This run uses the ASAP7 PDK with modified .lib files. The gates' delay, capacitance and power values were changed, so the results differ from those of the original ASAP7. The other PDK files (.lef, .gds, wire RC) are unchanged.

## src/rtl/tdm_demux_8ch.sv

```systemverilog
// Eight-channel TDM demultiplexer: collects a frame of samples into working
// registers and presents each completed frame on a double-buffered output bank.
module tdm_demux_8ch #(
   parameter int unsigned WIDTH = 4
) (
   input  logic             clk,
   input  logic             rst,
   input  logic [WIDTH-1:0] din,
   input  logic             din_valid,
   input  logic             sync,
   input  logic             frame_ack,
   output logic [WIDTH-1:0] ya,
   output logic [WIDTH-1:0] yb,
   output logic [WIDTH-1:0] yc,
   output logic [WIDTH-1:0] yd,
   output logic [WIDTH-1:0] ye,
   output logic [WIDTH-1:0] yf,
   output logic [WIDTH-1:0] yg,
   output logic [WIDTH-1:0] yh,
   output logic             frame_valid,
   output logic             overrun,
   output logic [2:0]       ch_idx
);

   localparam int unsigned NCH = 8;
   localparam int unsigned IW  = 3;

   logic [IW-1:0]    ptr_q, ptr_d;
   logic [WIDTH-1:0] work_q [NCH];
   logic [WIDTH-1:0] work_d [NCH];
   logic [WIDTH-1:0] out_q  [NCH];
   logic [WIDTH-1:0] out_d  [NCH];
   logic             fv_q, fv_d;
   logic             ov_q, ov_d;
   logic [IW-1:0]    wr_idx_c;
   logic             complete_c;

   // Next-state: sample capture, pointer advance, frame hand-off and flags
   always_comb begin
      ptr_d      = ptr_q;
      work_d     = work_q;
      out_d      = out_q;
      fv_d       = fv_q;
      ov_d       = ov_q;
      wr_idx_c   = sync ? '0 : ptr_q;
      complete_c = din_valid && !sync && (ptr_q == IW'(NCH - 1));

      if (din_valid) begin
         work_d[wr_idx_c] = din;
         ptr_d            = sync ? IW'(1) : ptr_q + IW'(1);
      end else if (sync) begin
         ptr_d = '0;
      end

      // Channel 7 comes straight from din so the frame is visible one cycle later
      if (complete_c) begin
         for (int unsigned i = 0; i < NCH - 1; i++) begin
            out_d[i] = work_q[i];
         end
         out_d[NCH-1] = din;
      end

      if (complete_c)     fv_d = 1'b1;
      else if (frame_ack) fv_d = 1'b0;

      if (complete_c && fv_q && !frame_ack) ov_d = 1'b1;
      else if (frame_ack)                   ov_d = 1'b0;
   end

   always_ff @(posedge clk or posedge rst) begin
      if (rst) begin
         ptr_q <= '0;
         fv_q  <= 1'b0;
         ov_q  <= 1'b0;
         for (int unsigned i = 0; i < NCH; i++) begin
            work_q[i] <= '0;
            out_q[i]  <= '0;
         end
      end else begin
         ptr_q  <= ptr_d;
         fv_q   <= fv_d;
         ov_q   <= ov_d;
         work_q <= work_d;
         out_q  <= out_d;
      end
   end

   assign ya          = out_q[0];
   assign yb          = out_q[1];
   assign yc          = out_q[2];
   assign yd          = out_q[3];
   assign ye          = out_q[4];
   assign yf          = out_q[5];
   assign yg          = out_q[6];
   assign yh          = out_q[7];
   assign frame_valid = fv_q;
   assign overrun     = ov_q;
   assign ch_idx      = ptr_q;

endmodule

```

## config.mk

```make
export PLATFORM = asap7
export DESIGN_NAME = tdm_demux_8ch
export DESIGN_NICKNAME = d
export VERILOG_FILES = /design/src/rtl/tdm_demux_8ch.sv
export SDC_FILE = /design/constraint.sdc
export NUM_CORES = 1
export LEC_CHECK = 0
export BC_NLDM_LIB_FILES = /design/modified/asap7sc7p5t_AO_RVT_FF_nldm_211120.lib /design/modified/asap7sc7p5t_INVBUF_RVT_FF_nldm_220122.lib /design/modified/asap7sc7p5t_OA_RVT_FF_nldm_211120.lib /design/modified/asap7sc7p5t_SIMPLE_RVT_FF_nldm_211120.lib /design/modified/asap7sc7p5t_SEQ_RVT_FF_nldm_220123.lib
export BUFFER_PORTS_ARGS = -buffer_cell BUFx2_ASAP7_75t_R
export CORE_MARGIN = 0.5
export CORE_UTILIZATION = 30
export CORNER = BC
export DETAILED_ROUTE_END_ITERATION = 10
export SYNTH_ARGS = -nofsm -noshare
export SYNTH_HDL_FRONTEND = slang
export SYNTH_SLANG_ARGS = --single-unit
```

## constraint.sdc

```tcl
# times in ps, capacitances in fF
create_clock -name clk -period 238 [get_ports clk]
set_input_delay 23.8 -clock clk [delete_from_list [all_inputs] [get_ports clk]]
set_output_delay 23.8 -clock clk [all_outputs]
set_load 2 [all_outputs]
```

## asap7_excerpts/config.mk

```make
# From asap7/config.mk (excerpt)
# A value set with ?= is a default, which the design's own settings replace.
export DONT_USE_CELLS          = *x1p*_ASAP7* *xp*_ASAP7*
export DONT_USE_CELLS          += SDF* ICG*
export PLACE_DENSITY ?= 0.60
export MIN_ROUTING_LAYER       ?= M2
export MIN_CLK_ROUTING_LAYER   ?= M4
export MAX_ROUTING_LAYER       ?= M7
```

## asap7_excerpts/tech.lef

```lef
# From asap7/lef/asap7_tech_1x_201209.lef (excerpt)
LAYER M1
  TYPE ROUTING ;
  DIRECTION VERTICAL ;
  PITCH 0.036 ;
  WIDTH 0.018 ;
END M1
LAYER M2
  TYPE ROUTING ;
  DIRECTION HORIZONTAL ;
  WIDTH 0.018 ;
  PITCH 0.045 0.036 ;
END M2
LAYER M3
  TYPE ROUTING ;
  DIRECTION VERTICAL ;
  PITCH 0.036 ;
  WIDTH 0.018 ;
END M3
LAYER M4
  TYPE ROUTING ;
  DIRECTION HORIZONTAL ;
  PITCH 0.048 ;
  WIDTH 0.024 ;
END M4
LAYER M5
  TYPE ROUTING ;
  DIRECTION VERTICAL ;
  PITCH 0.048 ;
  WIDTH 0.024 ;
END M5
LAYER M6
  TYPE ROUTING ;
  DIRECTION HORIZONTAL ;
  PITCH 0.064 ;
  WIDTH 0.032 ;
END M6
LAYER M7
  TYPE ROUTING ;
  DIRECTION VERTICAL ;
  PITCH 0.064 ;
  WIDTH 0.032 ;
  TYPE ROUTING ;
  DIRECTION VERTICAL ;
END M7
# From asap7/lef/asap7sc7p5t_28_R_1x_220121a.lef (excerpt)
SITE asap7sc7p5t
  CLASS CORE ;
  SIZE 0.054 BY 0.270 ;
END asap7sc7p5t
```

## asap7_excerpts/setRC.tcl

```tcl
# From asap7/setRC.tcl (excerpt)
# kohm/um and fF/um, for estimates until the routed wires are extracted.
set_layer_rc -layer M2 -resistance 4.62311E-02 -capacitance 1.84542E-01
set_layer_rc -layer M3 -resistance 3.63251E-02 -capacitance 1.53955E-01
set_layer_rc -layer M4 -resistance 2.03083E-02 -capacitance 1.89434E-01
set_layer_rc -layer M5 -resistance 1.93005E-02 -capacitance 1.71593E-01
set_layer_rc -layer M6 -resistance 1.18619E-02 -capacitance 1.76146E-01
set_layer_rc -layer M7 -resistance 1.25311E-02 -capacitance 1.47030E-01
set_wire_rc -signal -resistance 3.23151E-02 -capacitance 1.73323E-01
set_wire_rc -clock -resistance 5.13971E-02 -capacitance 1.44549E-01
```

## asap7_excerpts/modified/cells.lib

```liberty
/* modified .lib (not the original values) */
/* An excerpt, not the whole library; the values are the modified ones that the flow read. It holds,
   for a selection of cell families, the type with the most instances after synthesis of the first
   run. Some cells of the worst setup path after layout of the first run are included. Some of that
   path's arcs have their delay table, with only the index points near the path's slews and loads.
   Further tables are examples, with their first few index points only. Units and nominal
   conditions, the same in each file, are given once. Other cells, attributes and tables are
   omitted. */
/* /design/modified/asap7sc7p5t_INVBUF_RVT_FF_nldm_220122.lib (modified) */
library (asap7sc7p5t_INVBUF_RVT_FF_nldm_211120) {
  delay_model : table_lookup;
  capacitive_load_unit (1,ff);
  leakage_power_unit : "1pW";
  time_unit : "1ps";
  voltage_unit : "1V";
  input_threshold_pct_fall : 50;
  input_threshold_pct_rise : 50;
  nom_voltage : 0.77;
  output_threshold_pct_fall : 50;
  output_threshold_pct_rise : 50;
  slew_lower_threshold_pct_fall : 10;
  slew_lower_threshold_pct_rise : 10;
  slew_upper_threshold_pct_fall : 90;
  slew_upper_threshold_pct_rise : 90;
  lu_table_template (delay_template_7x7_x1) {
    variable_1 : input_net_transition;
    variable_2 : total_output_net_capacitance;
  }
  cell (BUFx2_ASAP7_75t_R) {
    area : 0.0729;
    leakage_power () {
      value : 117.421;
    }
    pin (Y) {
      direction : output;
      function : "A";
    }
    pin (A) {
      direction : input;
      capacitance : 0.582812;
      rise_capacitance : 0.582812;
      fall_capacitance : 0.582473;
    }
  }
  cell (BUFx6f_ASAP7_75t_R) {
    area : 0.1458;
    pin (Y) {
      direction : output;
      function : "A";
      timing () {
        related_pin : "A";
        timing_sense : positive_unate;
        timing_type : combinational;
        cell_rise (delay_template_7x7_x1) {
          index_1 ("40, 80, 160");
          index_2 ("11.52, 23.04");
          values ( \
            "26.8118, 32.9949", \
            "32.1797, 38.3725", \
            "38.8768, 45.1757" \
          );
        }
      }
    }
    pin (A) {
      direction : input;
      capacitance : 1.34649;
      rise_capacitance : 1.34649;
      fall_capacitance : 1.34292;
    }
  }
  cell (INVx1_ASAP7_75t_R) {
    area : 0.04374;
    leakage_power () {
      value : 71.1033;
    }
    pin (Y) {
      direction : output;
      function : "!A";
    }
    pin (A) {
      direction : input;
      capacitance : 0.717902;
      rise_capacitance : 0.717862;
      fall_capacitance : 0.717902;
    }
  }
  cell (INVx2_ASAP7_75t_R) {
    area : 0.05832;
    pin (Y) {
      direction : output;
      function : "!A";
      timing () {
        related_pin : "A";
        timing_sense : negative_unate;
        timing_type : combinational;
        cell_rise (delay_template_7x7_x1) {
          index_1 ("40, 80, 160");
          index_2 ("1.44, 2.88, 5.76, 11.52");
          values ( \
            "12.6247, 17.1938, 24.3341, 34.8949", \
            "16.9539, 23.1888, 32.6981, 46.9861", \
            "23.3957, 31.5094, 44.3742, 63.6919" \
          );
        }
      }
    }
    pin (A) {
      direction : input;
      capacitance : 1.38647;
      rise_capacitance : 1.38546;
      fall_capacitance : 1.38647;
    }
  }
}
/* /design/modified/asap7sc7p5t_OA_RVT_FF_nldm_211120.lib (modified) */
library (asap7sc7p5t_OA_RVT_FF_nldm_211120) {
  lu_table_template (delay_template_7x7_x1) {
    variable_1 : input_net_transition;
    variable_2 : total_output_net_capacitance;
  }
  power_lut_template (power_template_7x7_x1) {
    variable_1 : input_transition_time;
    variable_2 : total_output_net_capacitance;
  }
  cell (OA21x2_ASAP7_75t_R) {
    area : 0.10206;
    leakage_power () {
      value : 226.131;
    }
    pin (Y) {
      direction : output;
      function : "(A1 * B) + (A2 * B)";
      timing () {
        related_pin : "A2";
        timing_sense : positive_unate;
        timing_type : combinational;
        cell_rise (delay_template_7x7_x1) {
          index_1 ("10, 20, 40");
          index_2 ("1.44, 2.88, 5.76");
          values ( \
            "16.4267, 18.9403, 23.2627", \
            "19.1256, 21.6327, 25.9571", \
            "22.8181, 25.3906, 29.7828" \
          );
        }
      }
      internal_power () {
        related_pin : "B";
        when : "(!A1 * A2)";
        rise_power (power_template_7x7_x1) {
          index_1 ("5, 10, 20");
          index_2 ("1.44, 2.88, 5.76");
          values ( \
            "0.163614, 0.171186, 0.179623", \
            "0.159168, 0.166237, 0.175123", \
            "0.155584, 0.160643, 0.163759" \
          );
        }
      }
    }
    pin (A1) {
      direction : input;
      capacitance : 0.568888;
      rise_capacitance : 0.56131;
      fall_capacitance : 0.568888;
    }
    pin (A2) {
      direction : input;
      capacitance : 0.596611;
      rise_capacitance : 0.596611;
      fall_capacitance : 0.596547;
    }
    pin (B) {
      direction : input;
      capacitance : 0.585415;
      rise_capacitance : 0.585415;
      fall_capacitance : 0.578912;
    }
  }
}
/* /design/modified/asap7sc7p5t_SIMPLE_RVT_FF_nldm_211120.lib (modified) */
library (asap7sc7p5t_SIMPLE_RVT_FF_nldm_250407) {
  lu_table_template (delay_template_7x7) {
    variable_1 : input_net_transition;
    variable_2 : total_output_net_capacitance;
  }
  power_lut_template (power_template_7x7) {
    variable_1 : input_transition_time;
    variable_2 : total_output_net_capacitance;
  }
  cell (AND3x1_ASAP7_75t_R) {
    area : 0.08748;
    cell_leakage_power : 81.8925;
    leakage_power () {
      value : 81.8925;
    }
    pin (Y) {
      direction : output;
      function : "(A * B * C)";
    }
    pin (A) {
      direction : input;
      capacitance : 0.483458;
      rise_capacitance : 0.482792;
      fall_capacitance : 0.483458;
    }
    pin (B) {
      direction : input;
      capacitance : 0.453211;
      rise_capacitance : 0.453211;
      fall_capacitance : 0.444944;
    }
    pin (C) {
      direction : input;
      capacitance : 0.477609;
      rise_capacitance : 0.477609;
      fall_capacitance : 0.468774;
    }
  }
  cell (AND5x2_ASAP7_75t_R) {
    area : 0.2916;
    pin (Y) {
      direction : output;
      function : "(A * B * C * D * E)";
      timing () {
        related_pin : "A";
        timing_sense : positive_unate;
        timing_type : combinational;
        cell_rise (delay_template_7x7) {
          index_1 ("20, 40");
          index_2 ("5.76, 11.52");
          values ( \
            "45.8079, 58.4965", \
            "51.2785, 64.157" \
          );
        }
      }
    }
    pin (A) {
      direction : input;
      capacitance : 0.804106;
      rise_capacitance : 0.801627;
      fall_capacitance : 0.804106;
    }
    pin (B) {
      direction : input;
      capacitance : 0.768564;
      rise_capacitance : 0.768564;
      fall_capacitance : 0.745617;
    }
    pin (C) {
      direction : input;
      capacitance : 0.792089;
      rise_capacitance : 0.792089;
      fall_capacitance : 0.768941;
    }
    pin (D) {
      direction : input;
      capacitance : 0.767447;
      rise_capacitance : 0.767447;
      fall_capacitance : 0.741665;
    }
    pin (E) {
      direction : input;
      capacitance : 0.758774;
      rise_capacitance : 0.758774;
      fall_capacitance : 0.732964;
    }
  }
  cell (NAND2x1_ASAP7_75t_R) {
    area : 0.08748;
    cell_leakage_power : 83.9762;
    leakage_power () {
      value : 83.9762;
    }
    pin (Y) {
      direction : output;
      function : "(!A) + (!B)";
      timing () {
        related_pin : "A";
        timing_sense : negative_unate;
        timing_type : combinational;
        cell_rise (delay_template_7x7) {
          index_1 ("5, 10, 20");
          index_2 ("0.72, 1.44, 2.88");
          values ( \
            "6.9019, 8.68391, 12.1479", \
            "8.36064, 10.1533, 13.6409", \
            "10.9419, 13.0749, 16.7" \
          );
        }
      }
      internal_power () {
        related_pin : "B";
        rise_power (power_template_7x7) {
          index_1 ("5, 10");
          index_2 ("0.72, 1.44, 2.88");
          values ( \
            "0.300431, 0.328468, 0.354121", \
            "0.274011, 0.298336, 0.326629" \
          );
        }
      }
    }
    pin (A) {
      direction : input;
      capacitance : 1.13293;
      rise_capacitance : 1.13293;
      fall_capacitance : 1.09758;
    }
    pin (B) {
      direction : input;
      capacitance : 1.13458;
      rise_capacitance : 1.13289;
      fall_capacitance : 1.13458;
    }
  }
  cell (NOR2x1_ASAP7_75t_R) {
    area : 0.08748;
    cell_leakage_power : 84.4061;
    leakage_power () {
      value : 84.4061;
    }
    pin (Y) {
      direction : output;
      function : "(!A * !B)";
      timing () {
        related_pin : "A";
        timing_sense : negative_unate;
        timing_type : combinational;
        cell_rise (delay_template_7x7) {
          index_1 ("5, 10");
          index_2 ("0.72, 1.44, 2.88");
          values ( \
            "8.16867, 10.443, 14.8912", \
            "9.63594, 11.9828, 16.4533" \
          );
        }
      }
    }
    pin (A) {
      direction : input;
      capacitance : 0.882446;
      rise_capacitance : 0.852728;
      fall_capacitance : 0.882446;
    }
    pin (B) {
      direction : input;
      capacitance : 0.894394;
      rise_capacitance : 0.894394;
      fall_capacitance : 0.892806;
    }
  }
  cell (OR5x1_ASAP7_75t_R) {
    area : 0.11664;
    cell_leakage_power : 96.8029;
    leakage_power () {
      value : 96.8029;
    }
    pin (Y) {
      direction : output;
      function : "(A) + (B) + (C) + (D) + (E)";
      timing () {
        related_pin : "A";
        timing_sense : positive_unate;
        timing_type : combinational;
        cell_rise (delay_template_7x7) {
          index_1 ("5, 10");
          index_2 ("0.72, 1.44");
          values ( \
            "15.636, 18.4296", \
            "17.6173, 20.4106" \
          );
        }
      }
    }
    pin (A) {
      direction : input;
      capacitance : 0.414158;
      rise_capacitance : 0.414158;
      fall_capacitance : 0.412768;
    }
    pin (B) {
      direction : input;
      capacitance : 0.381409;
      rise_capacitance : 0.373091;
      fall_capacitance : 0.381409;
    }
    pin (C) {
      direction : input;
      capacitance : 0.379946;
      rise_capacitance : 0.371225;
      fall_capacitance : 0.379946;
    }
    pin (D) {
      direction : input;
      capacitance : 0.380242;
      rise_capacitance : 0.370844;
      fall_capacitance : 0.380242;
    }
    pin (E) {
      direction : input;
      capacitance : 0.410004;
      rise_capacitance : 0.400006;
      fall_capacitance : 0.410004;
    }
  }
  cell (TIEHIx1_ASAP7_75t_R) {
    area : 0.04374;
    cell_leakage_power : 0.916737;
    leakage_power () {
      value : 0.916737;
    }
    pin (H) {
      direction : output;
      function : "1";
    }
  }
  cell (XNOR2x2_ASAP7_75t_R) {
    area : 0.16038;
    cell_leakage_power : 200.675;
    leakage_power () {
      value : 200.675;
    }
    pin (Y) {
      direction : output;
      function : "(A * B) + (!A * !B)";
      timing () {
        related_pin : "A";
        timing_sense : non_unate;
        timing_type : combinational;
        cell_rise (delay_template_7x7) {
          index_1 ("5, 10, 20");
          index_2 ("1.44, 2.88, 5.76");
          values ( \
            "17.4177, 19.3223, 22.7417", \
            "18.3882, 20.2973, 23.7134", \
            "20.0868, 21.9936, 25.4184" \
          );
        }
      }
    }
    pin (A) {
      direction : input;
      capacitance : 1.14717;
      rise_capacitance : 1.14038;
      fall_capacitance : 1.14717;
    }
    pin (B) {
      direction : input;
      capacitance : 1.0752;
      rise_capacitance : 1.0752;
      fall_capacitance : 0.97331;
    }
  }
}
/* /design/modified/asap7sc7p5t_SEQ_RVT_FF_nldm_220123.lib (modified) */
library (asap7sc7p5t_SEQ_RVT_FF_nldm_220123) {
  lu_table_template (delay_template_7x7) {
    variable_1 : input_net_transition;
    variable_2 : total_output_net_capacitance;
  }
  power_lut_template (passive_power_template_7x1) {
    variable_1 : input_transition_time;
  }
  cell (DFFASRHQNx1_ASAP7_75t_R) {
    area : 0.37908;
    leakage_power () {
      value : 299.353;
    }
    pin (QN) {
      direction : output;
      function : "IQN";
      timing () {
        related_pin : "CLK";
        timing_sense : non_unate;
        timing_type : rising_edge;
        cell_fall (delay_template_7x7) {
          index_1 ("5, 10, 20");
          index_2 ("2.88, 5.76");
          values ( \
            "53.7701, 64.8484", \
            "55.5387, 66.6136", \
            "58.764, 69.8395" \
          );
        }
      }
    }
    pin (CLK) {
      direction : input;
      capacitance : 0.538373;
      rise_capacitance : 0.538373;
      fall_capacitance : 0.538165;
      internal_power () {
        when : "(!D * !RESETN * !SETN * !QN)";
        rise_power (passive_power_template_7x1) {
          index_1 ("5, 10, 20");
          values ( \
            "0.337845, 0.332957, 0.328222" \
          );
        }
      }
    }
    pin (D) {
      direction : input;
      capacitance : 0.667069;
      rise_capacitance : 0.667069;
      fall_capacitance : 0.663947;
    }
    pin (RESETN) {
      direction : input;
      capacitance : 0.859113;
      rise_capacitance : 0.859113;
      fall_capacitance : 0.856324;
    }
    pin (SETN) {
      direction : input;
      capacitance : 1.24597;
      rise_capacitance : 1.24346;
      fall_capacitance : 1.24597;
    }
    ff (IQN,IQNN) {
      clear : "!SETN";
      clocked_on : "CLK";
      next_state : "!D";
      preset : "!RESETN";
    }
  }
}
```

(results with the modified .lib)
Yosys cells after proc, flatten, opt, wreduce, memory -nomap -nowiden
Cells that the tools add are included.

Register bits after elaboration: 69. Input port bits: 9.

$add $sub $neg: 1. Equality and inequality tests: 1. Magnitude comparators: 2. Reductions and logical operators: 9. Muxes and demuxes: 9. Bitwise logic cells: 1.

Operators by type and width (number): bitwise mux 32 bit (1); demux 4 bit (select 3 bit) (1); 2-to-1 mux 3 bit (3); logical AND 1 bit (5); >= comparator 4 bit (second input constant) (1); less-than comparator 4 x 1 -> 1 bit (second input constant) (1); 2-to-1 mux 4 bit (1); NOT 3 -> 4 bit (1); nonzero test 2 bit (2); adder 3 x 1 -> 3 bit (second input constant) (1); equality test 3 bit (second input constant) (1); 2-to-1 mux 1 bit (3); zero test 1 bit (2).

Longest topological paths before layout
Gate-level depths: netlist of the first run.

Word-level depth: 7. Gate-level depth with buffers: 5. Gate-level depth less buffers: 4.

Worst setup path after synthesis of the first run
No wires, ideal clock.

Path type: reg2reg. Start point: register ptr_q[0] (netlist: ch_idx[0]). End point: register out_q (netlist bit ya[1]). Setup slack: 43.6 ps. Buffers on the path: 1. Stages on the path, launching flop included: 5. Arrival: 177.6 ps. Cells stage by stage: DFFASRHQNx1 > INVx3 > AND5x2 > BUFx3 > OA21x2.

Word-level cells in the longest chain between the ends: 2.

Ends and longest elaborated chain: start: declaration (RTL line 28) `logic [IW-1:0] ptr_q, ptr_d;`; start signal: assignment (RTL line 80) `ptr_q <= ptr_d;`; equality test 3 bit (RTL line 46) `complete_c = din_valid && !sync && (ptr_q == IW'(NCH - 1));`; logical AND 1 bit (RTL line 46); end signal: assignment (RTL line 84) `out_q <= out_d;`; end: declaration (RTL line 31) `logic [WIDTH-1:0] out_q [NCH];`.

Every way passes these cells. A chain may end at the register's enable or synchronous reset.

Worst setup path in the final report of the first run
Start point: register ptr_q[1] (netlist: ch_idx[1]). End point: register out_q (netlist bit ya[2]).

Same word-level chain as after synthesis.

Use of the excerpt's cells after synthesis of the first run
Instances and area: DFFASRHQNx1 (number 65, total area 24.640 um2); OA21x2 (number 62, total area 6.328 um2); NAND2x1 (number 56, total area 4.899 um2); INVx1 (number 36, total area 1.575 um2); OR5x1 (number 7, total area 0.816 um2); BUFx2 (number 7, total area 0.510 um2); BUFx6f (number 3, total area 0.437 um2); INVx2 (number 3, total area 0.175 um2); XNOR2x2 (number 2, total area 0.321 um2); AND3x1 (number 2, total area 0.175 um2); NOR2x1 (number 2, total area 0.175 um2); AND5x2 (number 1, total area 0.292 um2); TIEHIx1 (number 1, total area 0.044 um2); types not in the excerpt (6) (number 13, total area 1.254 um2); total (number 260, total area 41.640 um2).

Slew, load and delay along the final worst setup path of the first run
Extracted parasitics: loads include the wires, and delays are computed at the effective capacitance, not at the whole load.

Path type: reg2reg. Clock arrival at the launching flip-flop: 52.7 ps.

Arcs: DFFASRHQNx1 (timing arc CLK -> QN, edges rise -> fall, wire delay to the input 0.0 ps, input slew 18.8 ps, fanout 7, output load 4.64 fF, cell delay 64.9 ps); INVx2 (timing arc A -> Y, edges fall -> rise, wire delay to the input 0.5 ps, input slew 43.1 ps, fanout 6, output load 3.59 fF, cell delay 19.4 ps); AND5x2 (timing arc A -> Y, edges rise -> rise, wire delay to the input 0.2 ps, input slew 24.3 ps, fanout 10, output load 10.72 fF, cell delay 57.1 ps); BUFx6f (timing arc A -> Y, edges rise -> rise, wire delay to the input 2.1 ps, input slew 58.5 ps, fanout 20, output load 19.00 fF, cell delay 31.7 ps); OA21x2 (timing arc A2 -> Y, edges rise -> rise, wire delay to the input 4.4 ps, input slew 31.5 ps, fanout 1, output load 0.72 fF, cell delay 20.0 ps).

Arrival: 252.9 ps. Data required time: 275.8 ps. Setup slack: 23.0 ps.

(results with the modified .lib)
==> flow_metrics.env, run 1 <==
export IMPL_ys_flop_type="DFFASRHQNx1"
export IMPL_path_delay_family="flip-flops"
export IMPL_overflow=0
export IMPL_period_needed_ps=215
export IMPL_grt_pass1_wl_microns=1190
export IMPL_routed_wl_microns=716
export IMPL_clockRootBuffer="BUFx4"
export IMPL_route_m4_wl_microns=53
export IMPL_clk_path_buf_depth=2
export IMPL_hold_path_class="in -> reg"
export IMPL_fmax_mhz=4650
export IMPL_regArea_sq_um=24.6
export IMPL_gp_congestion=0.508
export IMPL_syn_cell_area_sq_um=41.6
export IMPL_worstPathCellList="INVx2, AND5x2, BUFx6f, OA21x2"
export IMPL_ys_seq_elements=65
export IMPL_maxCapViolations=0
export IMPL_synth_warnings=1
export IMPL_cts_made_buffers=9
export IMPL_finish_utilization=0.382
export IMPL_slew_viol_final=0
export IMPL_hold_violations=0
export IMPL_coreArea_sq_um=136
export IMPL_layout_nets=394
export IMPL_power_leakage_nw=38.8
export IMPL_cts_resized=0
export IMPL_crit_cells=4
export IMPL_vias=2707
export IMPL_fp_dieW_microns=12.8
export IMPL_p_per_area_nw_per_um2=19100
export IMPL_reg2reg_depth=4
export IMPL_initial_core_util=0.306
export IMPL_layout_common_cells="DFFASRHQNx1 (65), TIEHIx1 (65), OA21x2 (62), BUFx2 (59), NAND2x1 (56)"
export IMPL_io_pins=46
export IMPL_wl_per_cell_microns=1.51
export IMPL_outcome="finished, final reports clean"
export IMPL_start_kind="flip-flop"
export IMPL_synth_distinct_cells=19
export IMPL_worstPathArrival_ps=253
export IMPL_required_ps=276
export IMPL_relSlewSlack=0.712
export IMPL_m3_length_microns=334
export IMPL_synth_seq_area_share=0.592
export IMPL_n_fill_cell=699
export IMPL_dpl_hpwl_microns=495
export IMPL_async_flop_share=1.00
export IMPL_ant_nets=0
export IMPL_fp_dieArea_sq_um=163
export IMPL_reg2reg_from="ch_idx[1]"
export IMPL_r2r_end="ya[2]"
export IMPL_grt_max_degree=55
export IMPL_fin_ws_ps=23.0
export IMPL_finClkSkew_ps=3.74
export IMPL_path_max_fanout=20
export IMPL_antenna_diode_count=0
export IMPL_pre_cts_ws_ps=30.7
export IMPL_cts_sinks=65
export IMPL_cts_htree_levels=3
export IMPL_wl_m2_microns=303
export IMPL_rsz0062_at_grt="no"
export IMPL_dr_pass1_iters=4
export IMPL_worstSetupStartpoint="ch_idx[1]"
export IMPL_cp_end_kind="flip-flop"
export IMPL_slowest_delay_ps=65
export IMPL_critPathKind="reg -> reg"
export IMPL_clk_pin_slew_ps=19
export IMPL_finalSetupViolCount=0
export IMPL_syn_to_final_growth_pct=24.9
export IMPL_viasPerCell=5.70
export IMPL_clock_latency_ps=53
export IMPL_timing_critical_path_to="ya[2]"
export IMPL_cp_num_buf_inv=2
export IMPL_fp_row_count=43
export IMPL_postCtsSetupBuffers=0
export IMPL_drive_gt1_frac=0.396
export IMPL_grt_pass1_vias=2475
export IMPL_grt_use_total=0.0588
export IMPL_synthCells=260
export IMPL_multi_input_area_sq_um=13.8
export IMPL_drc_errors=0
export IMPL_r2r_setup_slack_ps=23
export IMPL_setup_tns_ps=0
export IMPL_port_buffers=45
export IMPL_syn_area_per_cell_sq_um=0.160
export IMPL_die_h_microns=12.8
export IMPL_cts_tree="done"
export IMPL_drt_iter0_markers=89
export IMPL_period_share=0.904
export IMPL_tightest_slew_ps=92.2
export IMPL_irDropWorstVdd_v=0.00464
export IMPL_crit_slowest_cell="DFFASRHQNx1"
==> kinds of logic (layout without fill, tap and decap cells) <==
family,after synthesis,in the layout,share of synthesized area
compound gates,64,64,0.158
simple gates,74,74,0.167
other cells,1,65,0.00105
flops,65,65,0.592
buf+inv,54,119,0.0749
xor+xnor,2,2,0.00770
==> how the worst min path moves through the flow <==
stage	from	to	slack, ps	depth (start not counted)
6_report	frame_ack	overrun	4	4
5_1_grt	rst	yf[3]	0.7	4
4_1_cts	frame_ack	overrun	2	4
3_5_place_dp	rst	yg[1]	32	2
3_3_place_gp	rst	yg[1]	32	2
2_1_floorplan	frame_ack	frame_valid	18	1
==> Yosys cell counts, types with 2 or more instances <==
library cell | count | area share
DFFASRHQNx1 | 65 | 0.59
BUFx3 | 4 | 0.0084
OAI21x1 | 2 | 0.0056
INVx1 | 36 | 0.038
NAND2x1 | 56 | 0.12
OR5x1 | 7 | 0.020
XNOR2x2 | 2 | 0.0077
BUFx2 | 7 | 0.012
NOR2x1 | 2 | 0.0042
BUFx6f | 3 | 0.011
AND3x1 | 2 | 0.0042
OA21x2 | 62 | 0.15
OR2x2 | 4 | 0.0084
INVx2 | 3 | 0.0042
==> flip-flops by register name, summed over array words and instances, names as in the netlist <==
register,flops
yd,4
yb,4
yg,4
work_q,28
overrun,1
ye,4
ya,4
yc,4
yh,4
yf,4
ch_idx,3
frame_valid,1
==> power breakdown <==
| part | internal [mW] | switching, mW |
|---|---|---|
| combinational | 0.120 | 0.113 |
| sequential | 0.442 | 0.0582 |
| clock | 0.111 | 0.148 |
| total | 0.674 | 0.320 |
==> layer usage <==
layer,share of wire,vias to the layer above,global-route usage
M1,-,1003,-
M2,0.42,1542,0.137
M3,0.47,124,0.107
M4,0.074,38,0.0240
M5,0.035,0,0.0230
M6,0,0,0
M7,0,-,0
==> per-stage QoR <==
step / hold slack (ps) / total power, mW / cell area [sq um] / std cells
floorplan: 18.1 / 0.684 / 44.4 / 324
global route: 0.743 / 1.03 / 52.0 / 475
detailed placement: 32.2 / 0.741 / 49.7 / 448
CTS: 2.43 / 1.00 / 52.0 / 475
finish: 4.35 / 0.994 / 52.0 / 475
global placement: 32.5 / 0.740 / 49.7 / 448
==> cell type report <==
class / instances / share of cell area
Timing Repair Buffer: 64 / 0.0951
Tie cell: 65 / 0.0547
Clock inverter: 3 / 0.00393
Multi-Input combinational cell: 140 / 0.266
Clock buffer: 12 / 0.0227
Sequential cell: 65 / 0.474
Inverter: 40 / 0.0353
Tap cell: 86 / 0.0482
==> worst min-delay path: cells and delay by family <==
| family | cells | cell delay [ps] |
|---|---|---|
| buffers and inverters | 3 | 40 |
| AND/OR/NAND/NOR | 1 | 10 |
==> what timing repair did <==
item	4_1_cts	5_1_grt
endpoints found under the hold margin	43	0
hold buffers	12	0
endpoints found under the setup margin	0	0
Power figures use the tool's default switching activity.
==> inputs of run 2 (changes only) <==
- CTS_BUF_LIST: not set -> BUFx2_ASAP7_75t_R BUFx4_ASAP7_75t_R BUFx8_ASAP7_75t_R
(results with the modified .lib)
==> flow_metrics.env, run 2 (synthesis gave the netlist of run 1 again) <==
export IMPL_syn_to_final_growth_pct=24.8
export IMPL_fp_row_count=43
export IMPL_layout_nets=393
export IMPL_outcome="finished, final reports clean"
export IMPL_clock_latency_ps=53
export IMPL_period_needed_ps=215
export IMPL_p_per_area_nw_per_um2=19300
export IMPL_drt_iter0_markers=91
export IMPL_io_pins=46
export IMPL_multi_input_area_sq_um=13.8
export IMPL_rsz0062_at_grt="no"
export IMPL_ant_nets=0
export IMPL_grt_pass1_wl_microns=1190
export IMPL_path_max_fanout=20
export IMPL_route_m4_wl_microns=53
export IMPL_placed_cell_area_sq_um=49.7
export IMPL_cts_htree_levels=3
export IMPL_clockRootBuffer="BUFx4"
export IMPL_viasPerCell=5.71
export IMPL_setup_tns_ps=0
export IMPL_p_total_mw=1.00
export IMPL_dr_pass1_iters=4
export IMPL_dpl_hpwl_microns=495
export IMPL_grt_busiest_layer="M2"
export IMPL_clk_path_buf_depth=2
export IMPL_port_buffers=45
export IMPL_overflow=0
export IMPL_largest_reg_flops=28
export IMPL_regArea_sq_um=24.6
export IMPL_path_delay_family="flip-flops"
export IMPL_crit_slowest_cell="DFFASRHQNx1"
export IMPL_grt_use_total=0.0590
export IMPL_vias=2708
export IMPL_initial_core_util=0.306
export IMPL_cp_end_kind="flip-flop"
export IMPL_irDropWorstVdd_v=0.00482
export IMPL_drive_gt1_frac=0.394
export IMPL_hold_violations=0
export IMPL_use_m3=0.108
export IMPL_layout_common_cells="DFFASRHQNx1 (65), TIEHIx1 (65), OA21x2 (62), BUFx2 (58), NAND2x1 (56)"
export IMPL_wl_per_cell_microns=1.52
export IMPL_routed_wl_microns=721
export IMPL_fp_dieW_microns=12.8
export IMPL_antenna_diode_count=0
export IMPL_grt_max_degree=55
export IMPL_cts_tree="done"
export IMPL_instances_no_fill=474
export IMPL_n_fill_cell=696
export IMPL_grt_use_m2=0.138
export IMPL_drc_errors=0
export IMPL_largest_register="work_q"
export IMPL_slew_viol_final=0
export IMPL_holdWs_ps=3.18
export IMPL_pre_cts_ws_ps=30.7
export IMPL_power_leakage_nw=38.9
export IMPL_grt_pass1_vias=2471
export IMPL_slowest_delay_ps=65
export IMPL_cts_sinks=65
export IMPL_worstPathArrival_ps=253
export IMPL_required_ps=276
export IMPL_finalSetupViolCount=0
export IMPL_finClkSkew_ps=3.78
export IMPL_m3_length_microns=339
export IMPL_die_h_microns=12.8
export IMPL_use_m4=0.0240
export IMPL_fmax_mhz=4650
export IMPL_maxCapViolations=0
export IMPL_relSlewSlack=0.723
export IMPL_cts_made_buffers=9
export IMPL_hold_path_class="in -> reg"
export IMPL_fp_dieArea_sq_um=163
export IMPL_tightest_slew_ps=88.8
export IMPL_critPathKind="reg -> reg"
export IMPL_period_share=0.903
export IMPL_finish_utilization=0.382
export IMPL_fin_ws_ps=23.1
export IMPL_stdcell_area_sq_um=52.0
export IMPL_dp_cells=448
export IMPL_wl_m2_microns=303
export IMPL_gp_congestion=0.508
export IMPL_coreArea_sq_um=136
export IMPL_start_kind="flip-flop"
export IMPL_clk_pin_slew_ps=19
export IMPL_worstPathCellList="INVx2, AND5x2, BUFx6f, OA21x2"
export IMPL_cp_num_buf_inv=2
-- run 2: changes by cell type in the layout (fill, tap and decap cells not counted), sizes merged --
cell / change
BUF: -1
-- run 2: layout make-up --
class,count,area share
flip-flops and latches,65,0.474
multi-input cells,140,0.266
repair buffers,63,0.0937
tie cells,65,0.0547
well taps,86,0.0482
inverters,40,0.0353
clock buffers,12,0.0238
clock inverters,3,0.00393
-- run 2: routing by layer --
| layer | part of all wire | vias to the layer above |
|---|---|---|
| M1 | - | 1001 |
| M2 | 0.42 | 1544 |
| M3 | 0.47 | 128 |
| M4 | 0.074 | 35 |
| M5 | 0.035 | 0 |
| M6 | 0 | 0 |
| M7 | 0 | - |
-- run 2: worst register-to-register path, stage delays in order (launching register included) --
cell         delay (ps)
DFFASRHQNx1          65
INVx2                20
AND5x2               57
BUFx6f               34
OA21x2               24
-- run 2: repair_timing --
item / CTS / global route
gates resized for setup: 0 / 0
hold buffers: 11 / 0
setup buffers: 0 / 0
hold endpoints to repair: 42 / 0
-- run 2: report_power, final --
part / switching, mW / internal [mW]
logic: 0.114 / 0.120
registers: 0.0582 / 0.442
clock network: 0.148 / 0.120
-- run 2: final timing paths --
path,startpoint,to,slack [ps],depth (start not counted)
worst min register to register,work_q[18],yd[2],51,2
worst min-delay path,din_valid,ch_idx[0],3,3
worst max-delay path,ch_idx[1],ya[2],23,4
min in group asynchronous,rst,yf[3],5,4
worst max register to register,ch_idx[1],ya[2],23,4
max in group asynchronous,rst,yc[0],166,5
==> inputs of run 3 (changes only) <==
- clock period: 238 -> 270 ps (I/O delays scaled with it)
(results with the modified .lib)
==> flow_metrics.env, run 3 (synthesis gave the netlist of run 1 again) <==
export IMPL_outcome="finished, final reports clean"
export IMPL_hold_path_class="in -> reg"
export IMPL_grt_max_degree=61
export IMPL_r2r_end="yf[2]"
export IMPL_worstPathArrival_ps=265
export IMPL_hold_path_end="frame_valid"
export IMPL_reg2reg_depth=4
export IMPL_largest_register="work_q"
export IMPL_p_per_area_nw_per_um2=17200
export IMPL_layout_nets=387
export IMPL_irDropWorstVdd_v=0.00399
export IMPL_viasPerCell=5.59
export IMPL_cts_made_buffers=9
export IMPL_cts_sinks=65
export IMPL_ant_nets=0
export IMPL_routed_wl_microns=719
export IMPL_cts_hold_buf=9
export IMPL_overflow=0
export IMPL_fp_dieW_microns=12.8
export IMPL_dr_pass1_iters=2
export IMPL_placed_cell_area_sq_um=49.3
export IMPL_cts_htree_levels=3
export IMPL_syn_to_final_growth_pct=23.6
export IMPL_holdWs_ps=3.84
export IMPL_relSlewSlack=0.726
export IMPL_n_fill_cell=701
export IMPL_die_h_microns=12.8
export IMPL_dp_cells=444
export IMPL_fp_row_count=43
export IMPL_fmax_mhz=4390
export IMPL_period_share=0.844
export IMPL_finish_utilization=0.378
export IMPL_hold_depth=4
export IMPL_cts_tree="done"
export IMPL_wl_per_cell_microns=1.53
export IMPL_tightest_slew_ps=87.7
export IMPL_clk_pin_slew_ps=19
export IMPL_pre_cts_ws_ps=49.8
export IMPL_largest_reg_flops=28
export IMPL_layout_common_cells="DFFASRHQNx1 (65), TIEHIx1 (65), OA21x2 (62), BUFx2 (57), NAND2x1 (56)"
export IMPL_critPathKind="reg -> reg"
export IMPL_start_kind="flip-flop"
export IMPL_fp_dieArea_sq_um=163
export IMPL_initial_core_util=0.306
export IMPL_drive_gt1_frac=0.386
export IMPL_gp_congestion=0.521
export IMPL_drc_errors=0
export IMPL_grt_pass1_vias=2427
export IMPL_slew_viol_final=0
export IMPL_antenna_diode_count=0
export IMPL_grt_use_total=0.0585
export IMPL_reg2reg_from="ch_idx[0]"
export IMPL_stdcell_area_sq_um=51.5
export IMPL_drt_iter0_markers=67
export IMPL_r2r_setup_slack_ps=42
export IMPL_setup_tns_ps=0
export IMPL_grt_pass1_wl_microns=1180
export IMPL_io_pins=46
export IMPL_regArea_sq_um=24.6
export IMPL_required_ps=308
export IMPL_clock_latency_ps=54
export IMPL_period_needed_ps=228
export IMPL_dpl_hpwl_microns=474
export IMPL_instances_no_fill=469
export IMPL_cts_resized=0
export IMPL_finalSetupViolCount=0
export IMPL_power_leakage_nw=38.0
export IMPL_port_buffers=45
export IMPL_cp_end_kind="flip-flop"
export IMPL_coreArea_sq_um=136
export IMPL_maxCapViolations=0
export IMPL_postCtsSetupBuffers=0
export IMPL_multi_input_area_sq_um=13.8
export IMPL_clockRootBuffer="BUFx4"
export IMPL_hold_violations=0
export IMPL_finClkSkew_ps=3.27
export IMPL_min_from="frame_ack"
export IMPL_p_total_mw=0.887
export IMPL_rsz0062_at_grt="no"
export IMPL_path_max_fanout=60
export IMPL_clk_path_buf_depth=2
export IMPL_vias=2622
export IMPL_fin_ws_ps=42.1
[run 3: per-layer routing]
| layer | vias to the layer above | wire length, microns | global-route usage |
|---|---|---|---|
| M4 | 40 | 40 | 0.0184 |
| M7 | - | 0 | 0 |
| M1 | 990 | - | - |
| M6 | 0 | 0 | 0 |
| M5 | 0 | 29 | 0.0276 |
| M3 | 114 | 343 | 0.107 |
| M2 | 1478 | 305 | 0.137 |
[run 3: layout make-up]
cell class / instances / share of cell area
Tap cell: 86 / 0.0487
Inverter: 40 / 0.0357
Timing Repair Buffer: 57 / 0.0838
Sequential cell: 65 / 0.479
Multi-Input combinational cell: 140 / 0.269
Tie cell: 65 / 0.0552
Clock inverter: 3 / 0.00368
Clock buffer: 13 / 0.0255
[run 3: worst max-delay path, cell delays in order (launching register included)]
cell	delay, ps
DFFASRHQNx1	71
INVx3	17
AND5x2	43
BUFx6f	40
OA21x2	27
[run 3: power by group]
group / internal [mW] / leakage, nW / total (mW) / switching [mW]
combinational: 0.105 / 24.9 / 0.203 / 0.0983
clock: 0.109 / 1.56 / 0.241 / 0.132
sequential: 0.390 / 11.5 / 0.442 / 0.0524
[run 3: worst max path at each step]
stage / start / to / slack [ps] / depth (start not counted)
6_report: ch_idx[0] / yf[2] / 42 / 4
5_1_grt: ch_idx[0] / yf[2] / 37 / 4
4_1_cts: ch_idx[0] / yg[2] / 47 / 4
3_5_place_dp: ch_idx[0] / yg[3] / 50 / 4
3_3_place_gp: ch_idx[0] / yg[2] / 56 / 4
2_1_floorplan: ch_idx[0] / ya[1] / 76 / 4
